`src/rtl/axis_coincidence_reader.sv`:
```
// Coincidence front-end: timestamps the first hit, ORs hits over a window, filters on
// group multiplicity, and streams accepted events over AXI-Stream with a dead time after each.
module axis_coincidence_reader #(
    parameter int DIN_WIDTH    = 64,
    parameter int GROUP_WIDTH  = 16,
    parameter int TIME_WIDTH   = 64,
    parameter int WINDOW_WIDTH = 8,
    parameter int DEAD_WIDTH   = 16,
    localparam int NGROUPS     = DIN_WIDTH / GROUP_WIDTH,
    localparam int MULT_WIDTH  = $clog2(NGROUPS + 1)
) (
    input  logic                            aclk,
    input  logic                            aresetn,
    input  logic [DIN_WIDTH-1:0]            din,
    input  logic [WINDOW_WIDTH-1:0]         cfg_window,
    input  logic [MULT_WIDTH-1:0]           cfg_mult,
    input  logic [DEAD_WIDTH-1:0]           cfg_dead,
    output logic [TIME_WIDTH+DIN_WIDTH-1:0] m_axis_tdata,
    output logic                            m_axis_tvalid,
    input  logic                            m_axis_tready,
    output logic [31:0]                     event_count,
    output logic [31:0]                     drop_count
);

    typedef enum logic [2:0] {IDLE, COLLECT, EVAL, DECIDE, OUT, DEAD} state_t;

    state_t                          state_q, state_d;
    logic [TIME_WIDTH-1:0]           ts_q, ts_d, time_q, time_d;
    logic [DIN_WIDTH-1:0]            data_q, data_d;
    logic [WINDOW_WIDTH-1:0]         cntr_q, cntr_d, window_q, window_d;
    logic [MULT_WIDTH-1:0]           mult_q, mult_d, multc_q, multc_d, grp_cnt;
    logic [DEAD_WIDTH-1:0]           dead_q, dead_d, deadc_q, deadc_d;
    logic                            tvalid_q, tvalid_d;
    logic [TIME_WIDTH+DIN_WIDTH-1:0] tdata_q, tdata_d;
    logic [31:0]                     event_q, event_d, drop_q, drop_d;

    always_comb begin
        grp_cnt = '0;
        for (int g = 0; g < NGROUPS; g++)
            grp_cnt = grp_cnt + MULT_WIDTH'(|data_q[g*GROUP_WIDTH +: GROUP_WIDTH]);
    end

    always_comb begin
        state_d  = state_q;
        ts_d     = ts_q + TIME_WIDTH'(1);
        time_d   = time_q;
        data_d   = data_q;
        cntr_d   = cntr_q;
        window_d = window_q;
        mult_d   = mult_q;
        multc_d  = multc_q;
        dead_d   = dead_q;
        deadc_d  = deadc_q;
        tvalid_d = tvalid_q;
        tdata_d  = tdata_q;
        event_d  = event_q;
        drop_d   = drop_q;
        case (state_q)
            IDLE: begin
                if (|din) begin
                    data_d   = din;
                    time_d   = ts_q;
                    cntr_d   = '0;
                    window_d = cfg_window;
                    multc_d  = cfg_mult;
                    deadc_d  = cfg_dead;
                    state_d  = COLLECT;
                end
            end
            COLLECT: begin
                data_d = data_q | din;
                cntr_d = cntr_q + WINDOW_WIDTH'(1);
                if (cntr_q == window_q) state_d = EVAL;
            end
            EVAL: begin
                mult_d  = grp_cnt;
                state_d = DECIDE;
            end
            DECIDE: begin
                if (mult_q >= multc_q) begin
                    tvalid_d = 1'b1;
                    tdata_d  = {time_q, data_q};
                    state_d  = OUT;
                end else begin
                    state_d = IDLE;
                end
            end
            OUT: begin
                if (m_axis_tready) begin
                    tvalid_d = 1'b0;
                    event_d  = event_q + 32'd1;
                    dead_d   = deadc_q;
                    state_d  = DEAD;
                end else if (|din && drop_q != '1) begin
                    drop_d = drop_q + 32'd1;
                end
            end
            DEAD: begin
                if (dead_q == '0) state_d = IDLE;
                else              dead_d  = dead_q - DEAD_WIDTH'(1);
            end
            default: state_d = IDLE;
        endcase
    end

    always_ff @(posedge aclk or negedge aresetn) begin
        if (!aresetn) begin
            state_q  <= IDLE;
            ts_q     <= '0;
            time_q   <= '0;
            data_q   <= '0;
            cntr_q   <= '0;
            window_q <= '0;
            mult_q   <= '0;
            multc_q  <= '0;
            dead_q   <= '0;
            deadc_q  <= '0;
            tvalid_q <= 1'b0;
            tdata_q  <= '0;
            event_q  <= '0;
            drop_q   <= '0;
        end else begin
            state_q  <= state_d;
            ts_q     <= ts_d;
            time_q   <= time_d;
            data_q   <= data_d;
            cntr_q   <= cntr_d;
            window_q <= window_d;
            mult_q   <= mult_d;
            multc_q  <= multc_d;
            dead_q   <= dead_d;
            deadc_q  <= deadc_d;
            tvalid_q <= tvalid_d;
            tdata_q  <= tdata_d;
            event_q  <= event_d;
            drop_q   <= drop_d;
        end
    end

    assign m_axis_tdata  = tdata_q;
    assign m_axis_tvalid = tvalid_q;
    assign event_count   = event_q;
    assign drop_count    = drop_q;

endmodule

```
`config.mk`:
```
export PLATFORM = ihp-sg13g2
export DESIGN_NAME = axis_coincidence_reader
export DESIGN_NICKNAME = d
export VERILOG_FILES = /design/src/rtl/axis_coincidence_reader.sv
export SDC_FILE = /design/constraint.sdc
export NUM_CORES = 1
export LEC_CHECK = 0
export ABC_AREA = 1
export BUFFER_PORTS_ARGS = -buffer_cell sg13g2_buf_4
export CELL_PAD_IN_SITES_DETAIL_PLACEMENT = 2
export CELL_PAD_IN_SITES_GLOBAL_PLACEMENT = 2
export CORE_AREA = 17 17 304 307
export DETAILED_ROUTE_END_ITERATION = 10
export DIE_AREA = 0 0 321 324
export PLACE_DENSITY = 0.83
export SLEW_MARGIN = 10
export SYNTH_ARGS = -nofsm -noshare
export SYNTH_HDL_FRONTEND = slang
export SYNTH_SLANG_ARGS = --single-unit
```
`constraint.sdc`:
```
create_clock -name aclk -period 4.3 [get_ports aclk]
set_clock_uncertainty 0.15 [all_clocks]
set_input_delay 0.86 -clock aclk [delete_from_list [all_inputs] [get_ports aclk]]
set_output_delay 0.86 -clock aclk [all_outputs]
set_load 0.03 [all_outputs]
```
# [Yosys cells after proc, flatten, opt, wreduce, memory -nomap -nowiden]
# Index checks and enable logic that the tools add are counted.
# W data, S select, Z words.
[totals] elab_cells=73 mem_bits_ro=0 ramBits=0 register_bits=442 latchBits=0 out_inout_bits=193 mem_count=0 in_bits=94
[classes] div_mod_pow=0 mux=16 mul=0 n_eq_ne=13 magnitude_cmp=1 add_sub_neg=8 reduce_logical=19 n_shift=0 bitwise=2
[op_table] operator="$pmux W64 S2" n=1
[op_table] operator="$add A32 B1 Y32 const B" n=2
[op_table] operator="$add A64 B1 Y64 const B" n=1
[op_table] operator="$mux W64" n=1
[op_table] operator="$or A64 B64 Y64" n=1
[op_table] operator="$reduce_or A16 Y1" n=4
[op_table] operator="$reduce_or A64 Y1" n=1
[op_table] operator="$mux W16" n=2
[op_table] operator="$ne A32 B32 Y1 const B" n=1
[op_table] operator="$pmux W16 S2" n=1
[op_table] operator="$pmux W3 S6" n=1
[op_table] operator="$logic_not A16 Y1" n=1
[op_table] operator="$pmux W8 S2" n=1
[op_table] operator="$sub A16 B1 Y16 const B" n=1
[op_table] operator="$mux W3" n=5
[op_table] operator="$ne A2 B2 Y1 const B" n=6
[op_table] operator="$reduce_and A3 Y1" n=3
[op_table] operator="$add A8 B1 Y8 const B" n=1
[op_table] operator="$eq A8 B8 Y1" n=1
[op_table] operator="$mux W8" n=1
[op_table] operator="$reduce_and A2 Y1" n=4
[op_table] operator="$eq A3 B2 Y1 const B" n=2
[op_table] operator="$eq A3 B3 Y1 const B" n=2
[op_table] operator="$reduce_bool A2 Y1" n=3
[op_table] operator="other kinds (11)" n=12

# [Longest topological paths before layout]
# Gate-level depths: netlist of run 1.
[depth] depth_word=4 ltp_mapped=22 ltp_nobuf=21

# [Worst setup path before layout of run 1]
# No wires, ideal clock.
[synth_path] path_type="input-to-reg" startpoint="in m_axis_tready" endpoint="reg event_q[19] (netlist: event_count[19])" t_arrival_ps=2576 path_buffers=0 setup_time_ps=127 cell_stages=20 t_required_ps=4023 slack_ps=1447 cell_sequence="nand4_1 -> nor3_2 -> nand2_1 -> nor2b_2 -> nand2_2 -> nor2_2 -> nand2_1 -> nor2_1 -> nand2_2 -> nor2b_2 -> nand2_1 -> nor2_2 -> nand2_2 -> nor2b_2 -> nand2_2 -> nor2_1 -> nand2_1 -> nor2b_1 -> nand2_1 -> xnor2_1"
[synth_rtl] item="from (decl)" line_no="20" source="input logic m_axis_tready,"
[synth_rtl] item="to (signal assigned)" line_no="135" source="event_q <= event_d;"
[synth_rtl] item="to (decl)" line_no="35" source="logic [31:0] event_q, event_d, drop_q, drop_d;"

# [Final worst setup path of run 1]
[layout_path] startpoint="reg ts_q[0]" endpoint="reg ts_q[56]"
[layout_between] elab_chain_len=1
[layout_rtl] item="from (decl)" line_no="28" source="logic [TIME_WIDTH-1:0] ts_q, ts_d, time_q, time_d;"
[layout_rtl] item="from (signal assigned)" line_no="124" source="ts_q <= ts_d;"
[layout_rtl] item="$add A64 B1 Y64" line_no="45" source="ts_d = ts_q + TIME_WIDTH'(1);"
[layout_rtl] item="named net ts_d[56]" line_no="28"
# The timed path passes the listed nets, and every way through them passes these cells.
# A chain may end at the register's enable or synchronous reset.

==> impl_metrics.ini, run 1 <==
[route]
final_antenna_net_count = 0
drt_iter0_drc = 521
drc = 0
vias_per_cell = 6.179
wl_per_cell_microns = 33.93
first_pass_iters = 5
routed_wl_mm = 75.69
route.vias.total = 13790

[floorplan]
start_util_pct = 41.48
core_area_sq_um = 82320
die_h_microns = 324
ios = 287
taps = 0
die_w_microns = 321
die-area_sq_um = 104000
rows = 76

[clock_network]
h-tree-depth = 3
cts_root_buffer = buf_16
cts_made_buffers = 65
ctsHoldBuffers = 0
cts.path.max_buffers = 3
cts_setup_buffers = 0
cts_resized = 0
cts.sinks = 442
insertion_delay_ns = 0.28
clkTransAtPathRegs_ns = 0.03
cts_tree = built

[synth]
synth.top_cell.area_share_pct = 63.41
syn-cell-area_sq_um = 34150
synth_area_per_cell_sq_um = 19.13
ys.warnings.count = 1
seq_area_frac_synth_pct = 63.41
netlist_instances = 1785
synth_top_area_cell = dfrbpq_1
synth_ff_type = dfrbpq_1
yosysUniqueCellTypes = 36
ys_ff_latch = 442
syn-num-nets = 1879
synthTopCellsByArea = dfrbpq_1 (63%), o21ai_1 (6.1%), nand2_1 (6.0%)

[global_route]
grt_pass1_wl_mm = 116.3
grt_usage_pct = 9.365
grt_busiest_layer = Metal2
grt-ovfl-total = 0
grt_max_degree = 9
antenna_found_initial = 0
metal3_usage_pct = 13.96
use_metal2_pct = 24.49
grt_pass1_vias = 15490
globalRoutemetal4Util_pct = 0

[sta]
period_minus_slack_ns = 3.230
finalHoldViolCount = 0
setup_tns_ns = 0
drv_fanout = 0
grt_setup_unrepaired = false
slew_violations = 0
relSlewSlack_pct = 53.05
setup-violations-final = 0
period_share_pct = 75.10
tightest_slew_ns = 1.177
clock.fmax_ghz = 0.3096

[final_layout]
final_util_pct = 50.89
syn_to_final_growth_pct = 22.69
drive_gt1_share_pct = 17.66
final_nets = 2326
finalInstanceArea_sq_um = 41900
n_antenna_cell = 0
fillers = 4866

[worst_setup_path]
critPathKind = reg2reg
r2r-end = ts_q[56]$_DFF_PN0_
critPathCapture = ts_q[56]$_DFF_PN0_
cp.required_ns = 4.31
cp_num_buf_inv = 0
path_depth = 12
cp-end-kind = register
r2r_start = ts_q[0]$_DFF_PN0_
r2r_cells = 12
worstPathArrival_ns = 3.24
worstPathCellList = nand2_1, nor3_2, nand4_1, nor3_2, nand4_1, nor3_2, nand4_1, nor3_2, nand4_1, nor3_2, nand2_1, xnor2_1
slowest_stage = nand4_1
crit_top_cell = nor3_2
startpoint = ts_q[0]$_DFF_PN0_
rrSetupSlack_ns = 1.07
start_kind = register
cpPeakStageDelay_ns = 0.39
cp_max_fo = 6
crit_family = simple AND/OR/NAND/NOR gates

[job]
maxCapViolCount = 0

[power]
peakVddDrop_mv = 7.707
power_density_nw_per_um2 = 318.4
power.leakage_nw = 2789
power_mw = 13.34

[status]
status = finished, final reports clean

[placed_design]
place_congestion = 0.4976
port_buffers = 286
placed_area_sq_um = 38900
dp_hpwl_mm = 59.44

[worst_hold_path]
hold_path.class = reg2reg
power by group:
part	switching (mW)	internal, mW
clock	1.20	2.23
sequential	0.372	6.86
combinational	1.64	1.04
synth_stat cells, types with 2 or more instances:
cell / number
nor2_1: 83
buf_2: 4
a21oi_1: 43
nor2b_2: 4
and2_1: 2
nor2_2: 6
nand2_2: 8
xor2_1: 20
nand3_1: 33
xnor2_1: 90
nand2_1: 284
nor2b_1: 20
mux2_1: 87
nor4_1: 51
inv_1: 204
nand4_1: 40
nor3_1: 23
dfrbpq_1: 442
a22oi_1: 9
a21o_1: 3
buf_1: 59
nand2b_1: 12
o21ai_1: 229
nor3_2: 14
buf_4: 4
area by class of cell:
class | count | area, sq um | share of cell area [%]
multi-input combinational | 1067 | 10760 | 25.68
timing repair buffer | 449 | 5345 | 12.76
sequential | 442 | 21650 | 51.68
inverter | 207 | 1147 | 2.737
clock buffer | 66 | 2994 | 7.145
flip-flops by register name (all words and copies together) (netlist names):
register       flops
data_q            64
mult_q             3
m_axis_tdata     128
multc_q            3
cntr_q             8
time_q            64
state_q            3
ts_q              64
drop_count        32
window_q           8
event_count       32
deadc_q           16
dead_q            16
m_axis_tvalid      1
layer usage:
metal	routed length [microns]	vias to the layer above
Metal5	13	-
Metal4	483	2
Metal3	31190	75
Metal2	44000	6538
Metal1	-	7171
layout by cell type, fill, tap and decap left out, drive strengths merged:
cell and instances:
buf 515, dfrbpq 442, nand2 292, o21ai 229, inv 207, xnor2 90
nor2 89, mux2 87, nor4 51, a21oi 44, nand4 40, nor3 37
nand3 33, nor2b 24, xor2 20, nand2b 12, a22oi 9, a21o 3
and2 2, and3 1, or2 1, or4 1, nand3b 1, and4 1
worst min path at each step:
stage	from	to	slack (ns)	depth (start not counted)
6_report	ts_q[44]$_DFF_PN0_	ts_q[44]$_DFF_PN0_	0.13	1
5_1_grt	ts_q[39]$_DFF_PN0_	ts_q[39]$_DFF_PN0_	0.15	1
4_1_cts	ts_q[44]$_DFF_PN0_	ts_q[44]$_DFF_PN0_	0.13	1
3_5_place_dp	ts_q[44]$_DFF_PN0_	ts_q[44]$_DFF_PN0_	0.12	1
3_3_place_gp	ts_q[44]$_DFF_PN0_	ts_q[44]$_DFF_PN0_	0.12	1
2_1_floorplan	ts_q[1]$_DFF_PN0_	ts_q[1]$_DFF_PN0_	0.11	1
per-stage QoR:
step                setup slack (ns)  hold WS (ns)  cells
floorplan                      1.447        0.1096   1785
detailed placement            0.8344        0.1225   2165
finish                         1.070        0.1321   2231
global placement              0.9079        0.1204   2165
CTS                            1.007        0.1321   2231
global route                  0.7041        0.1483   2231
kinds of logic (layout without fill, tap and decap cells):
group	Yosys count	in the layout	synth area share (%)
AO/OA/AOI/OAI	285	285	7.666
XOR/XNOR	110	110	4.675
buffers and inverters	276	722	5.090
flip-flops	442	442	63.41
multiplexers	87	87	4.622
AND/OR/NAND/NOR	585	585	14.54
(Power assumes the default switching activity.)
==> run 2, diff against run 1 <==
--- a/config.mk
+++ b/config.mk
@@ -5,14 +5,14 @@
 export SDC_FILE = /design/constraint.sdc
 export NUM_CORES = 1
 export LEC_CHECK = 0
-export ABC_AREA = 1
+export ABC_AREA = 0
 export BUFFER_PORTS_ARGS = -buffer_cell sg13g2_buf_4
 export CELL_PAD_IN_SITES_DETAIL_PLACEMENT = 2
 export CELL_PAD_IN_SITES_GLOBAL_PLACEMENT = 2
-export CORE_AREA = 17 17 304 307
+export CORE_AREA = 17 17 321 324
 export DETAILED_ROUTE_END_ITERATION = 10
-export DIE_AREA = 0 0 321 324
-export PLACE_DENSITY = 0.83
+export DIE_AREA = 0 0 338 341
+export PLACE_DENSITY = 0.74
 export SLEW_MARGIN = 10
 export SYNTH_ARGS = -nofsm -noshare
 export SYNTH_HDL_FRONTEND = slang
==> constraint.sdc (replaced) <==
create_clock -name aclk -period 2.9 [get_ports aclk]
set_clock_uncertainty 0.15 [all_clocks]
set_input_delay 0.58 -clock aclk [delete_from_list [all_inputs] [get_ports aclk]]
set_output_delay 0.58 -clock aclk [all_outputs]
set_load 0.03 [all_outputs]
==> run 2 against run 1 <==
Via count down 12%. Die area increased by 11%. Non-clock buffer count shrank 5. Clock power rose by 48%. Count of clock-buffer cells in the layout unchanged. Flip-flop and latch count did not move. Sequential share of layout area is 0.54 points higher. First-iteration DRC count shrank 20%. Setup slack worse by 0.60 ns. Design area shrank 1.0%. Highest routed layer unchanged.
==> impl_metrics.ini, run 2 <==
[synth]
synth.top_cell.area_share_pct = 63.84
yosysUniqueCellTypes = 31
seq_area_frac_synth_pct = 63.84
synth_compound_area_share_pct = 4.370
synthTopCellsByArea = dfrbpq_1 (64%), mux2_1 (12%), xnor2_1 (4.3%)
synth_top_area_cell = dfrbpq_1
syn-cell-area_sq_um = 33920
ys_ff_latch = 442
netlist_instances = 1435
yosysMostFrequentCell = dfrbpq_1
synth_xor_area_share_pct = 5.991
synthMuxAreaShare_pct = 11.72
synth_commonest_cells = dfrbpq_1 (442), mux2_1 (219), xnor2_1 (100)
synth_ff_type = dfrbpq_1
ys.warnings.count = 1
yosys.area_share.simple_pct = 11.15
syn-num-nets = 1529
synth_comb_area_leader = multiplexers
synth_area_per_cell_sq_um = 23.64

[route]
wl_metal3_mm = 34.23
route.vias.total = 12090
first_pass_iters = 5
metal4_length_microns = 273
metal2_length_mm = 37.69
drt_iter0_drc = 415
drc = 0
wl_per_cell_microns = 38.89
final_antenna_net_count = 0
vias_per_cell = 6.512
routed_wl_mm = 72.21

[clock_network]
insertion_delay_ns = 0.30
cts_root_buffer = buf_16
cts_setup_buffers = 0
clkTransAtPathRegs_ns = 0.02
cts_resized = 0
h-tree-depth = 3
cts_tree = built
cts_made_buffers = 65
cts.path.max_buffers = 3
ctsHoldBuffers = 0
cts.sinks = 442

[sta]
tightest_slew_ns = 0.5590
period_minus_slack_ns = 2.425
clock.fmax_ghz = 0.4124
drv_fanout = 0
relSlewSlack_pct = 77.71
setup-violations-final = 0
period_share_pct = 83.61
grt_setup_unrepaired = false
setup_tns_ns = 0
finalHoldViolCount = 0
whs_ns = 0.1254
slew_violations = 0

[global_route]
grt_max_degree = 9
grt-ovfl-total = 0
grt_pass1_vias = 13790
grt_usage_pct = 8.100
grt_pass1_wl_mm = 109.3
antenna_found_initial = 0

[worst_setup_path]
r2r-end = ts_q[53]$_DFF_PN0_
cp.required_ns = 2.93
cp_max_fo = 8
r2r_start = ts_q[9]$_DFF_PN0_
rrSetupSlack_ns = 0.80
r2r_cells = 7
worstPathArrival_ns = 2.45
start_kind = primary input
critPathKind = in2reg
cp-end-kind = register

[power]
power.leakage_nw = 3440
peakVddDrop_mv = 7.852
power_density_nw_per_um2 = 479.4

[status]
status = finished, final reports clean

[final_layout]
final_util_pct = 45.20
final_nets = 1952
final_common_cell = dfrbpq_1
layout_common_cells = dfrbpq_1 (442), buf_4 (291), mux2_1 (219), buf_1 (134), xnor2_1 (100)
largest_reg_flops = 128
drive_gt1_share_pct = 21.00
n_antenna_cell = 0
syn_to_final_growth_pct = 22.25

[floorplan]
taps = 0
ios = 287
die_w_microns = 338
die_h_microns = 341
start_util_pct = 36.97
rows = 80
die-area_sq_um = 115300
core_area_sq_um = 91740

[placed_design]
place_congestion = 0.5437
port_buffers = 286
dp_hpwl_mm = 56.85

[worst_hold_path]
hold_path.class = reg2reg
hold_path_end = event_count[31]$_DFFE_PN0P_
hold_path_depth = 1
hp-start = event_count[31]$_DFFE_PN0P_

[job]
maxCapViolCount = 0
## run 2: changes by cell type after synthesis, sizes merged, moves of 64 or more
| cell | before | now |
|---|---|---|
| a21o | 3 | 68 |
| mux2 | 87 | 219 |
| nor2 | 89 | 25 |
| inv | 207 | 28 |
| o21ai | 229 | 33 |
| nand2 | 292 | 61 |
## run 2: cell type report
class	instances	area (sq um)
multi-input combinational	877	11270
inverter	28	152.4
sequential	442	21650
clock buffer	66	2994
timing repair buffer	444	5398
fill	5360	50270
## run 2: report_power, final
group          total [mW]  switching (mW)  internal [mW]
combinational        4.03            1.92           2.10
clock                5.07            1.76           3.31
sequential           10.8           0.700           10.1
## run 2: worst max-delay path: stages
cell and delay, ns:
buf_4 0.06, nor4_1 0.29, nand4_1 0.28, buf_1 0.14
nor4_2 0.24, nor4_1 0.11, nand2b_1 0.24, buf_2 0.19
buf_1 0.17, a21o_1 0.16
## run 2: layer usage
metal	vias up	global-route usage [%]	part of all wire, %
Metal4	4	0	0.38
Metal2	5784	19.13	52
Metal1	6248	-	-
Metal3	57	13.72	47
Metal5	-	0	0.014
## run 2: worst max path at each step
| stage | slack [ns] | cells past startpoint | from | to |
|---|---|---|---|---|
| after floorplan | 0.94 | 10 | din[61] | data_q[37]$_DFFE_PN0P_ |
| after global placement | 0.22 | 10 | din[46] | data_q[54]$_DFFE_PN0P_ |
| after detailed placement | 0.09 | 10 | din[46] | data_q[50]$_DFFE_PN0P_ |
| after CTS | 0.45 | 10 | din[46] | data_q[50]$_DFFE_PN0P_ |
| after global routing | 0.28 | 10 | din[46] | data_q[50]$_DFFE_PN0P_ |
| final | 0.48 | 10 | din[46] | data_q[50]$_DFFE_PN0P_ |
## run 2: logic make-up (layout without fill, tap and decap cells)
family / after synthesis / count (layout)
compound gates: 133 / 133
xor+xnor: 140 / 140
buf+inv: 116 / 538
flops: 442 / 442
mux: 219 / 219
simple gates: 385 / 385
## run 2: through the flow
| stage | cells | instance area, sq um | setup slack [ns] | power (mW) |
|---|---|---|---|---|
| CTS | 1857 | 41470 | 0.4484 | 20.05 |
| global placement | 1791 | 38470 | 0.2193 | 14.79 |
| finish | 1857 | 41470 | 0.4753 | 19.88 |
| floorplan | 1435 | 33920 | 0.9407 | 13.30 |
| detailed placement | 1791 | 38470 | 0.08656 | 14.93 |
| global route | 1857 | 41470 | 0.2804 | 20.64 |
==> run 3, diff against run 2 <==
--- a/config.mk
+++ b/config.mk
@@ -9,10 +9,10 @@
 export BUFFER_PORTS_ARGS = -buffer_cell sg13g2_buf_4
 export CELL_PAD_IN_SITES_DETAIL_PLACEMENT = 2
 export CELL_PAD_IN_SITES_GLOBAL_PLACEMENT = 2
-export CORE_AREA = 17 17 321 324
+export CORE_AREA = 17 17 306 309
 export DETAILED_ROUTE_END_ITERATION = 10
-export DIE_AREA = 0 0 338 341
-export PLACE_DENSITY = 0.74
+export DIE_AREA = 0 0 323 326
+export PLACE_DENSITY = 0.78
 export SLEW_MARGIN = 10
 export SYNTH_ARGS = -nofsm -noshare
 export SYNTH_HDL_FRONTEND = slang
==> constraint.sdc (replaced) <==
create_clock -name aclk -period 2.5 [get_ports aclk]
set_clock_uncertainty 0.15 [all_clocks]
set_input_delay 0.5 -clock aclk [delete_from_list [all_inputs] [get_ports aclk]]
set_output_delay 0.5 -clock aclk [all_outputs]
set_load 0.03 [all_outputs]
==> run 3 against run 2 <==
Critical path depth is 3 lower. Setup slack worse by 0.044 ns. Final cell count is 1.3% higher. Utilization is 5.3 points higher. Critical endpoint is now ts_q[53]$_DFF_PN0_.
==> impl_metrics.ini, run 3 (synthesis results as in run 2) <==
[worst_setup_path]
cp_num_buf_inv = 1
worstPathArrival_ns = 2.08
crit_top_cell = nand4_1
cp-end-kind = register
critPathKind = reg2reg
cp_max_fo = 8
crit_family = simple AND/OR/NAND/NOR gates
cpPeakStageDelay_ns = 0.32
worstPathCellList = nand4_1, nor4_1, nand4_1, buf_1, nor4_2, nand4_1, xnor2_1
start_kind = register
slowest_stage = nor4_2
cp.required_ns = 2.51

[final_layout]
multiInputGateArea_sq_um = 11270
largest_reg_flops = 128
final_nets = 1976
layout_common_cells = dfrbpq_1 (442), buf_4 (306), mux2_1 (219), buf_1 (134), xnor2_1 (100)
seq_area_sq_um = 21650
fillers = 4633
n_antenna_cell = 0
syn_to_final_growth_pct = 23.35
drive_gt1_share_pct = 22.01
final_common_cell = dfrbpq_1

[clock_network]
cts_setup_buffers = 0
cts.sinks = 442
cts_resized = 0
cts_made_buffers = 65
ctsHoldBuffers = 0
clkTransAtPathRegs_ns = 0.02
cts_root_buffer = buf_16
insertion_delay_ns = 0.29
cts_tree = built
h-tree-depth = 3
cts.path.max_buffers = 3

[power]
power.leakage_nw = 2878
power_mw = 23.38
peakVddDrop_mv = 10.79
power_density_nw_per_um2 = 558.8

[sta]
slew_violations = 0
grt_setup_unrepaired = false
tightest_slew_ns = 0.4837
setup_tns_ns = 0
period_share_pct = 82.77
setup-violations-final = 0
clock.fmax_ghz = 0.4833
drv_fanout = 0
relSlewSlack_pct = 80.71
period_minus_slack_ns = 2.069
finalHoldViolCount = 0

[route]
drc = 0
metal4_length_microns = 479
final_antenna_net_count = 0
wl_per_cell_microns = 38.92
drt_iter0_drc = 533
wl_metal3_mm = 32.71
vias_per_cell = 6.482
routed_wl_mm = 73.20
first_pass_iters = 4
metal2_length_mm = 40.02
maxUsedRoutingLayer = Metal4
route.vias.total = 12190

[job]
maxCapViolCount = 0

[floorplan]
start_util_pct = 40.93
ios = 287
die_h_microns = 326
core_area_sq_um = 82870
taps = 0
die_w_microns = 323
rows = 76
die-area_sq_um = 105300

[global_route]
grt_usage_pct = 8.951
antenna_found_initial = 0
grt_pass1_vias = 13810
grt_max_degree = 9
grt-ovfl-total = 0
grt_pass1_wl_mm = 110.0

[worst_hold_path]
hold_path.class = reg2reg

[placed_design]
port_buffers = 286
dp_hpwl_mm = 57.24
place_congestion = 0.5386

[status]
status = finished, final reports clean
[run 3: layout make-up]
cell class / count / share of cell area (%)
Clock buffer: 66 / 7.156
Inverter: 28 / 0.3643
Multi-Input combinational cell: 877 / 26.94
Sequential cell: 442 / 51.75
Timing Repair Buffer: 468 / 13.79
[run 3: power breakdown]
group	switching, mW	internal (mW)	total [mW]
clock	2.06	3.84	5.90
combinational	2.28	2.68	4.96
sequential	0.823	11.7	12.5
total	5.16	18.2	23.4
[run 3: worst paths after layout]
kind / startpoint / to / slack [ns] / cells past startpoint
max: ts_q[9]$_DFF_PN0_ / ts_q[53]$_DFF_PN0_ / 0.43 / 7
min: ts_q[63]$_DFF_PN0_ / ts_q[63]$_DFF_PN0_ / 0.13 / 1
max reg2reg: ts_q[9]$_DFF_PN0_ / ts_q[53]$_DFF_PN0_ / 0.43 / 7
min reg2reg: ts_q[63]$_DFF_PN0_ / ts_q[63]$_DFF_PN0_ / 0.13 / 1
max in group asynchronous: aresetn / dead_q[8]$_DFFE_PN0P_ / 1.14 / 4
min in group asynchronous: aresetn / data_q[45]$_DFFE_PN0P_ / 0.44 / 2
[run 3: metal layers]
layer / global-route usage, % / up-vias
Metal1: - / 6287
Metal2: 22.09 / 5845
Metal3: 14.33 / 60
Metal4: 0.06757 / 0
Metal5: 0 / -
[run 3: stage by stage]
step / worst slack (ns) / instance area (sq um) / hold slack (ns) / instances / utilization [%]
finish: 0.4309 / 41840 / 0.1296 / 1881 / 50.48
global route: 0.2269 / 41840 / 0.1446 / 1881 / 50.48
floorplan: 0.6207 / 33920 / 0.1105 / 1435 / -
global placement: 0.1523 / 38840 / 0.1187 / 1815 / 46.87
CTS: 0.3730 / 41840 / 0.1352 / 1881 / 50.48
detailed placement: 0.1468 / 38840 / 0.1212 / 1815 / 46.87
